## src/rtl/univ_shift_register.sv

```systemverilog
// Universal shift register: single-cycle hold/load/shift/rotate/ASR/clear plus
// multi-step shift/rotate sequences that move one bit per enabled clock.
module univ_shift_register #(
    parameter int unsigned WIDTH   = 8,
    parameter int unsigned SHAMT_W = 4
) (
    input  logic               clk,
    input  logic               rst_n,
    input  logic               en,
    input  logic [2:0]         mode,
    input  logic [WIDTH-1:0]   d,
    input  logic               ser_in,
    input  logic               start,
    input  logic [SHAMT_W-1:0] amount,
    output logic [WIDTH-1:0]   q,
    output logic               ser_out_msb,
    output logic               ser_out_lsb,
    output logic               busy,
    output logic               done
);

    localparam logic [2:0] M_HOLD = 3'b000;
    localparam logic [2:0] M_LOAD = 3'b001;
    localparam logic [2:0] M_SHL  = 3'b010;
    localparam logic [2:0] M_SHR  = 3'b011;
    localparam logic [2:0] M_ROL  = 3'b100;
    localparam logic [2:0] M_ROR  = 3'b101;
    localparam logic [2:0] M_ASR  = 3'b110;
    localparam logic [2:0] M_CLR  = 3'b111;

    typedef enum logic {IDLE, RUN} state_t;

    state_t             state, state_n;
    logic [2:0]         op_r, op_n;
    logic [SHAMT_W-1:0] cnt, cnt_n;
    logic [WIDTH-1:0]   q_n;
    logic               busy_n, done_n;
    logic               seq_mode;

    // One step of any operation applied to the current contents.
    function automatic logic [WIDTH-1:0] step_q(
        input logic [2:0]       op,
        input logic [WIDTH-1:0] cur,
        input logic             si,
        input logic [WIDTH-1:0] din
    );
        logic [WIDTH-1:0] r;
        case (op)
            M_HOLD:  r = cur;
            M_LOAD:  r = din;
            M_SHL:   r = {cur[WIDTH-2:0], si};
            M_SHR:   r = {si, cur[WIDTH-1:1]};
            M_ROL:   r = {cur[WIDTH-2:0], cur[WIDTH-1]};
            M_ROR:   r = {cur[0], cur[WIDTH-1:1]};
            M_ASR:   r = {cur[WIDTH-1], cur[WIDTH-1:1]};
            M_CLR:   r = '0;
            default: r = cur;
        endcase
        return r;
    endfunction

    assign seq_mode    = (mode >= M_SHL) && (mode <= M_ASR);
    assign ser_out_msb = q[WIDTH-1];
    assign ser_out_lsb = q[0];

    always_ff @(posedge clk or negedge rst_n) begin
        if (!rst_n) begin
            state <= IDLE;
            op_r  <= M_HOLD;
            cnt   <= '0;
            q     <= '0;
            busy  <= 1'b0;
            done  <= 1'b0;
        end else begin
            state <= state_n;
            op_r  <= op_n;
            cnt   <= cnt_n;
            q     <= q_n;
            busy  <= busy_n;
            done  <= done_n;
        end
    end

    // Next-state logic; en=0 leaves every register at its current value.
    always_comb begin
        state_n = state;
        op_n    = op_r;
        cnt_n   = cnt;
        q_n     = q;
        busy_n  = busy;
        done_n  = done;
        if (en) begin
            done_n = 1'b0;
            case (state)
                IDLE: begin
                    if (start && seq_mode) begin
                        op_n    = mode;
                        cnt_n   = amount;
                        busy_n  = 1'b1;
                        state_n = RUN;
                    end else begin
                        q_n    = step_q(mode, q, ser_in, d);
                        done_n = start;
                    end
                end
                RUN: begin
                    if (cnt != '0) begin
                        q_n   = step_q(op_r, q, ser_in, d);
                        cnt_n = cnt - SHAMT_W'(1);
                    end else begin
                        busy_n  = 1'b0;
                        done_n  = 1'b1;
                        state_n = IDLE;
                    end
                end
                default: state_n = IDLE;
            endcase
        end
    end

endmodule

```

## config.mk

```make
export PLATFORM = asap7
export DESIGN_NAME = univ_shift_register
export DESIGN_NICKNAME = d
export VERILOG_FILES = /design/src/rtl/univ_shift_register.sv
export SDC_FILE = /design/constraint.sdc
export NUM_CORES = 1
export LEC_CHECK = 0
export BUFFER_PORTS_ARGS = -buffer_cell BUFx3_ASAP7_75t_R
export CORE_ASPECT_RATIO = 0.75
export CORE_MARGIN = 2
export CORE_UTILIZATION = 35
export CORNER = WC
export DETAILED_ROUTE_END_ITERATION = 10
export PLACE_DENSITY_LB_ADDON = 0.25
export SYNTH_ARGS = -nofsm -noshare
export SYNTH_HDL_FRONTEND = slang
export SYNTH_SLANG_ARGS = --single-unit
```

## constraint.sdc

```tcl
# times in ps, capacitances in fF
create_clock -name clk -period 640 [get_ports clk]
set_clock_uncertainty 5 [all_clocks]
set_input_delay 128 -clock clk [delete_from_list [all_inputs] [get_ports clk]]
set_output_delay 128 -clock clk [all_outputs]
set_load 0.5 [all_outputs]
```

==> results of run 1 <==
[flip-flops by register name, indices dropped and copies added, names as in the netlist]
signal  cells
busy        1
op_r        3
q           8
cnt         4
done        1
state       1
[cells in the mapped netlist, drive strengths merged]
library cell  instances  area share
AO21                 25       0.097
INV                  25       0.048
AND3                 20       0.077
DFFASRHQN            18        0.30
NOR2                 17       0.065
BUF                  11       0.042
AOI21                10       0.051
OR3                  10       0.038
AO32                  6       0.031
AOI221                6       0.054
OA21                  6       0.027
AND2                  5       0.019
NAND2                 5       0.019
OAI21                 5       0.026
AND4                  4       0.018
OA211                 3       0.015
AO221                 2       0.013
OR2                   2      0.0077
AND5                  1      0.0051
AO22                  1      0.0058
AOI211                1      0.0077
AOI22                 1      0.0064
OA22                  1      0.0064
OR4                   1      0.0045
TIEHI                 1      0.0019
XNOR2                 1      0.0077
XOR2                  1      0.0070
[logic make-up (layout without fill, tap and decap cells)]
group	Yosys count	count (layout)	synth area share
other	1	18	0.001921
buffers and inverters	36	63	0.09027
AOI/OAI and AO/OA	67	67	0.3393
DFF	18	18	0.2996
and+or+nand+nor	65	65	0.2542
xor gates and xnor gates	2	2	0.01472
[stage by stage]
step	instances	hold slack [ps]	setup WS [ps]	utilization	total power, uW
floorplan	206	74.99	171.8	-	141.1
global placement	279	79.76	142.8	0.4335	163.5
detailed placement	279	78.71	134.2	0.4335	164.2
CTS	283	44.30	180.4	0.4398	180.4
global route	283	44.50	165.0	0.4398	187.8
finish	283	45.98	177.7	0.4398	179.3
[how the worst max path moves through the flow]
stage,startpoint,end,slack (ps),cells past startpoint
4_1_cts,op_r[2]$_DFFE_PN0P_,q[4]$_DFFE_PN0P_,180,6
3_5_place_dp,mode[2],cnt[0]$_DFFE_PN0P_,134,7
3_3_place_gp,mode[0],cnt[0]$_DFFE_PN0P_,143,7
2_1_floorplan,mode[2],q[7]$_DFFE_PN0P_,172,7
5_1_grt,op_r[0]$_DFFE_PN0P_,q[4]$_DFFE_PN0P_,165,6
6_report,op_r[2]$_DFFE_PN0P_,q[3]$_DFFE_PN0P_,178,6
[routing by layer]
metal  up-vias  share of wire  GRT usage
M1         743              -          -
M2        1046           0.43     0.1104
M3         114           0.44    0.07992
M4          18           0.11    0.01876
M5           0          0.022   0.007196
M6           0              0          0
M7           -              0          0
[where the power goes]
group	internal (uW)	switching, uW
logic	53.6	53.0
clock network	7.87	8.37
registers	39.8	16.5
total	101	77.9
[worst reg2reg max path, stage delays in order, from the launching register on]
cell,delay [ps]
DFFASRHQNx1_ASAP7_75t_R,153
XOR2x2_ASAP7_75t_R,75
AND2x2_ASAP7_75t_R,53
AOI221x1_ASAP7_75t_R,44
AO32x1_ASAP7_75t_R,61
AOI21x1_ASAP7_75t_R,20
AO21x1_ASAP7_75t_R,31
[placed cells by master (no fill, tap or decap), types with 4 or more instances in the layout]
master	count
OA21x2_ASAP7_75t_R	6
OR3x1_ASAP7_75t_R	10
INVx1_ASAP7_75t_R	25
AO32x1_ASAP7_75t_R	6
BUFx3_ASAP7_75t_R	31
AND2x2_ASAP7_75t_R	5
AND3x1_ASAP7_75t_R	20
NAND2x1_ASAP7_75t_R	5
AO21x1_ASAP7_75t_R	24
AOI21x1_ASAP7_75t_R	10
AND4x1_ASAP7_75t_R	4
TIEHIx1_ASAP7_75t_R	18
NOR2x1_ASAP7_75t_R	17
OAI21x1_ASAP7_75t_R	5
AOI221x1_ASAP7_75t_R	6
DFFASRHQNx1_ASAP7_75t_R	18
BUFx2_ASAP7_75t_R	5
[cell type report]
cell class | instances | area share
well taps | 50 | 0.05319
flip-flops and latches | 18 | 0.2489
repair buffers | 34 | 0.1096
inverters | 25 | 0.03989
multi-input cells | 134 | 0.5053
tie cells | 18 | 0.02872
clock buffers | 4 | 0.01436
==> impl_summary.txt, run 1 <==
----------------------------------------------------
[Setup path]
  Sequence of cells on the critical path ... XOR2x2 > AND2x2 > AOI221x1 > AO32x1 > AOI21x1 > AO21x1
  R2r worst-path depth ... 6
  Largest fanout of any net on the critical path ... 11
  CP delay by family, top ... compound AO/OA/AOI/OAI gates
  Crit path kind ... reg2reg
  Kind of start point of the critical path ... flip-flop
  Endpoint of the most critical register-to-register path ... q[3]$_DFFE_PN0P_
  Crit path DAT ... between 500 and 600 ps
  Max incr delay on CP ... 153 ps
  Worst R2R Setup Slack ... 178 ps
  Start of the worst register-to-register path ... op_r[2]$_DFFE_PN0P_
  Worst path buffer plus inverter count ... 0
  Max stage delay cell, worst path ... DFFASRHQNx1_ASAP7_75t_R
  Required time of the critical path ... roughly 700 ps
  Critical path capture point type ... flip-flop

[Routing]
  Average wire length per cell after detail routing ... 1.915 microns
  Routed vias/inst ... ~6.8
  Total via count in the routed design ... roughly 1900
  Routed wl M4 ... 57 microns
  M2 routed wirelength after detailed routing ... between 200 and 250 microns
  Count of TritonRoute iterations in the first routing pass ... 3
  Wire length after detailed routing ... between 500 and 600 microns
  Number of design-rule violations left by the first detailed-router iteration ... 47
  Routed M3 length ... approximately 240 microns
  Number of nets with antenna violations after routing ... 0
  DR DRC count ... 0

[Placement]
  HPWL after DPL ... between 400 and 500 microns
  Number of buffers inserted by port buffering ... 31
  GP Congestion ... 0.5607
  Cell area after placement ... about 27 sq um

[Global routing]
  Pin count of the biggest net entering global routing ... 22
  Global-route wire length before repair ... 856 microns
  GRT Resource Usage Total ... 0.04450
  Number of global-route vias before repair ... around 1800
  Aggregate global routing overflow ... 0

[STA]
  Part of the cycle the worst path needs ... 0.7223
  Final setup violation count ... 0
  Measured slew at the worst slew-check pin ... approximately 140 ps
  Maximum frequency from static timing analysis ... 2163 MHz
  Final number of max-transition violations ... 0
  Setup repair after global routing missed its margin ... no
  Count of final hold-check violations ... 0
  Shortest period the worst path allows ... 462.3 ps
  Headroom to the max-slew limit ... 0.5553
  Setup TNS Final ... 0 ps

[Pwr]
  Ratio of total power to cell area ... 6542 nW/um^2
  Leakage power of the design ... ~0.26 uW
  Worst ir drop on vdd ... 1.429 mV

[Synthesis]
  Flip-flop and latch count after synthesis ... 18
  Average footprint of a synthesized cell ... roughly 0.12 sq um
  Post-synthesis cell type count ... 30
  Synthesized cell area ... around 23 sq um
  Number of cells produced by synthesis ... ~190
  Count of warnings emitted by yosys ... 1
  Sequential fraction of the synthesis area ... 0.2996

[Floorplanning]
  Die outline width ... around 13 microns
  Initial cell density of the core ... 0.3654
  Std-Cell Rows ... 25
  Die height ... approximately 11 microns
  Core Region ... approximately 62 sq um
  Count of boundary I/O pins ... 32
  Die ar. ... around 150 sq um

[Clocking]
  Maximum count of clock buffers along a single path ... 2
  Clock H-tree levels ... 1
  Root buffer selected by CTS ... BUFx2_ASAP7_75t_R
  Clock transition at path regs ... approximately 55 ps
  Number of gates resized after cts ... 0
  CTS Buf Count ... 3
  Clock latency on the worst-skew pair ... about 69 ps
  Sink Count ... 18
  CTS Hold Bufs ... 0
  Setup Fix Bufs, Post-CTS ... 0
  TritonCTS clock tree ... built

[Layout]
  Synthesis-to-layout area growth ... 20.36%
  # nets final ... 254
  Finished Cell Area ... roughly 27 sq um
  Storage cell area ... about 6.8 sq um
  Multi-input gate area in the final layout ... approximately 14 sq um
  Antenna fix cells ... 0
  Filler instances ... roughly 360
  Fraction of layout instances using a drive strength above 1 ... 0.2446

[Outcome]
  Outcome ... finished, final reports clean

[Hold path]
  Class of the worst hold path ... in2async

[Run]
  Max-cap viol count ... 0

----------------------------------------------------
Note: power is estimated with default switching activity, not from simulation.
==> inputs of run 2 (changes only) <==
==> constraint.sdc (replaced) <==
# times in ps, capacitances in fF
create_clock -name clk -period 440 [get_ports clk]
set_clock_uncertainty 5 [all_clocks]
set_input_delay 88 -clock clk [delete_from_list [all_inputs] [get_ports clk]]
set_output_delay 88 -clock clk [all_outputs]
set_load 0.5 [all_outputs]
==> run 2 against run 1 <==
Net effect: critical endpoint unchanged; clock power up 5%; critical path depth did not move; largest cell class unchanged; routed wire length grew 2.8%; critical path type unchanged; global-route usage is 0.13 points higher; flip-flop and latch count unchanged; count of clock-buffer cells in the layout decreased by 1; highest routed layer unchanged; utilization grew 0.82 points; setup slack worse by 150 ps.
==> impl_summary.txt, run 2 (synthesis gave the netlist of run 1 again) <==
----------------------------------------------------
[Hold path]
  Class of the worst hold path ... in2async

[STA]
  Setup TNS Final ... 0 ps
  Worst setup slack after layout ... 23.49 ps
  Shortest period the worst path allows ... ~420 ps
  Headroom to the max-slew limit ... 0.5930
  Final setup violation count ... 0
  Part of the cycle the worst path needs ... 0.9466
  Count of final hold-check violations ... 0
  Maximum frequency from static timing analysis ... 2401 MHz
  Measured slew at the worst slew-check pin ... about 130 ps
  Setup repair after global routing missed its margin ... no
  Final number of max-transition violations ... 0

[Floorplanning]
  Die height ... ~11 microns
  Std-Cell Rows ... 25
  Initial cell density of the core ... 0.3654
  Count of boundary I/O pins ... 32
  Core Region ... ~62 sq um
  Die ar. ... approximately 150 sq um
  Die outline width ... between 10 and 15 microns

[Layout]
  Antenna fix cells ... 0
  Fraction of layout instances using a drive strength above 1 ... 0.2727
  Most common library cell in the layout ignoring fill and taps ... BUFx3_ASAP7_75t_R
  # nets final ... between 200 and 300
  Register ranked first by flip-flop count ... q
  Filler instances ... 356
  Storage cell area ... roughly 7 sq um
  Most frequent cells in the layout ... BUFx3_ASAP7_75t_R, INVx1_ASAP7_75t_R, AO21x1_ASAP7_75t_R, AND3x1_ASAP7_75t_R
  Synthesis-to-layout area growth ... 22.60%
  Largest registers in the final layout ... q (8), cnt (4), op_r (3)
  Flip-flop count of the largest register after layout ... 8
  Multi-input gate area in the final layout ... approximately 14 sq um

[Routing]
  Number of nets with antenna violations after routing ... 0
  Number of design-rule violations left by the first detailed-router iteration ... 72
  Total via count in the routed design ... approximately 2000
  Average wire length per cell after detail routing ... between 1.5 and 2 microns
  DR DRC count ... 0
  Wire length after detailed routing ... between 500 and 600 microns
  Count of TritonRoute iterations in the first routing pass ... 2
  Routed vias/inst ... 6.753

[Clocking]
  Clock latency on the worst-skew pair ... approximately 67 ps
  Root buffer selected by CTS ... BUFx2_ASAP7_75t_R
  Number of gates resized after cts ... 0
  Clock H-tree levels ... 1
  Clock transition at path regs ... around 51 ps
  TritonCTS clock tree ... built
  Sink Count ... 18
  Setup Fix Bufs, Post-CTS ... 0
  CTS Hold Bufs ... 0
  Maximum count of clock buffers along a single path ... 2
  CTS Buf Count ... 3

[Pwr]
  Worst ir drop on vdd ... about 2.1 mV
  Leakage power of the design ... 0.2663 uW
  Ratio of total power to cell area ... a little over 9000 nW/um^2

[Global routing]
  Number of global-route vias before repair ... 1743
  Global-route wire length before repair ... around 880 microns
  Aggregate global routing overflow ... 0
  Pin count of the biggest net entering global routing ... 20
  GRT Resource Usage Total ... 0.04578

[Placement]
  Number of buffers inserted by port buffering ... 31
  HPWL after DPL ... ~440 microns
  Worst slack after detailed placement ... 27.19 ps
  GP Congestion ... 0.5321

[Setup path]
  Largest fanout of any net on the critical path ... 7
  R2r worst-path depth ... 6
  Kind of start point of the critical path ... flip-flop
  Start of the worst register-to-register path ... op_r[2]$_DFFE_PN0P_
  Required time of the critical path ... approximately 480 ps
  Crit path kind ... reg2reg
  Worst R2R Setup Slack ... roughly 23 ps
  Critical path capture point type ... flip-flop
  Crit path DAT ... 455 ps
  Endpoint of the most critical register-to-register path ... q[3]$_DFFE_PN0P_

[Outcome]
  Outcome ... finished, final reports clean

[Run]
  Max-cap viol count ... 0

----------------------------------------------------
[run 2: cell types whose count changed in the layout (fill, tap and decap cells not counted)]
cell	previous run	this run
BUFx2_ASAP7_75t_R	5	14
BUFx3_ASAP7_75t_R	31	33
BUFx6f_ASAP7_75t_R	1	0
BUFx8_ASAP7_75t_R	1	0
[run 2: area by class of cell]
cell class	instances	share of cell area
tie	18	0.02820
multi-input combinational	134	0.4961
timing repair buffer	44	0.1321
tap	50	0.05222
clock buffer	3	0.007833
inverter	25	0.03916
sequential	18	0.2444
[run 2: worst max-delay path, cell delays in order, from the launching register on]
cell and delay, ps:
DFFASRHQNx1_ASAP7_75t_R 119, XOR2x2_ASAP7_75t_R 64, AND2x2_ASAP7_75t_R 52, AOI221x1_ASAP7_75t_R 40, AO32x1_ASAP7_75t_R 60, AOI21x1_ASAP7_75t_R 21, AO21x1_ASAP7_75t_R 31
[run 2: worst max-delay path by stage]
| stage | from | cells past startpoint | end | slack [ps] |
|---|---|---|---|---|
| final | op_r[2]$_DFFE_PN0P_ | 6 | q[3]$_DFFE_PN0P_ | 23 |
| after global routing | state$_DFFE_PN0P_ | 5 | q[3]$_DFFE_PN0P_ | 6 |
| after CTS | op_r[2]$_DFFE_PN0P_ | 6 | q[2]$_DFFE_PN0P_ | 25 |
| after detailed placement | op_r[2]$_DFFE_PN0P_ | 6 | q[2]$_DFFE_PN0P_ | 27 |
| after global placement | op_r[2]$_DFFE_PN0P_ | 6 | q[3]$_DFFE_PN0P_ | 30 |
| after floorplan | mode[2] | 7 | q[7]$_DFFE_PN0P_ | 12 |
[run 2: routing by layer]
layer	share of wire	wire (microns)	track usage	vias up
M7	0	0	0	-
M2	0.41	230	0.1165	1057
M4	0.13	72	0.02036	16
M3	0.43	241	0.07868	138
M5	0.022	12	0.007750	0
M6	0	0	0	0
M1	-	-	-	761
[run 2: where the power goes]
group | switching (uW) | internal [uW]
Combinational | 86.3 | 83.0
Sequential | 16.9 | 57.8
Clock | 11.5 | 5.53
Total | 115 | 146
[run 2: per-stage QoR]
stage / instances / utilization / instance area (sq um) / power [uW] / hold slack [ps]
2_1_floorplan: 206 / - / 23.52 / 205.2 / 54.75
3_3_place_gp: 289 / 0.4444 / 27.70 / 245.4 / 79.84
3_5_place_dp: 289 / 0.4444 / 27.70 / 246.1 / 80.05
4_1_cts: 292 / 0.4480 / 27.92 / 262.9 / 8.989
5_1_grt: 292 / 0.4480 / 27.92 / 274.8 / 4.956
6_report: 292 / 0.4480 / 27.92 / 261.3 / 8.368
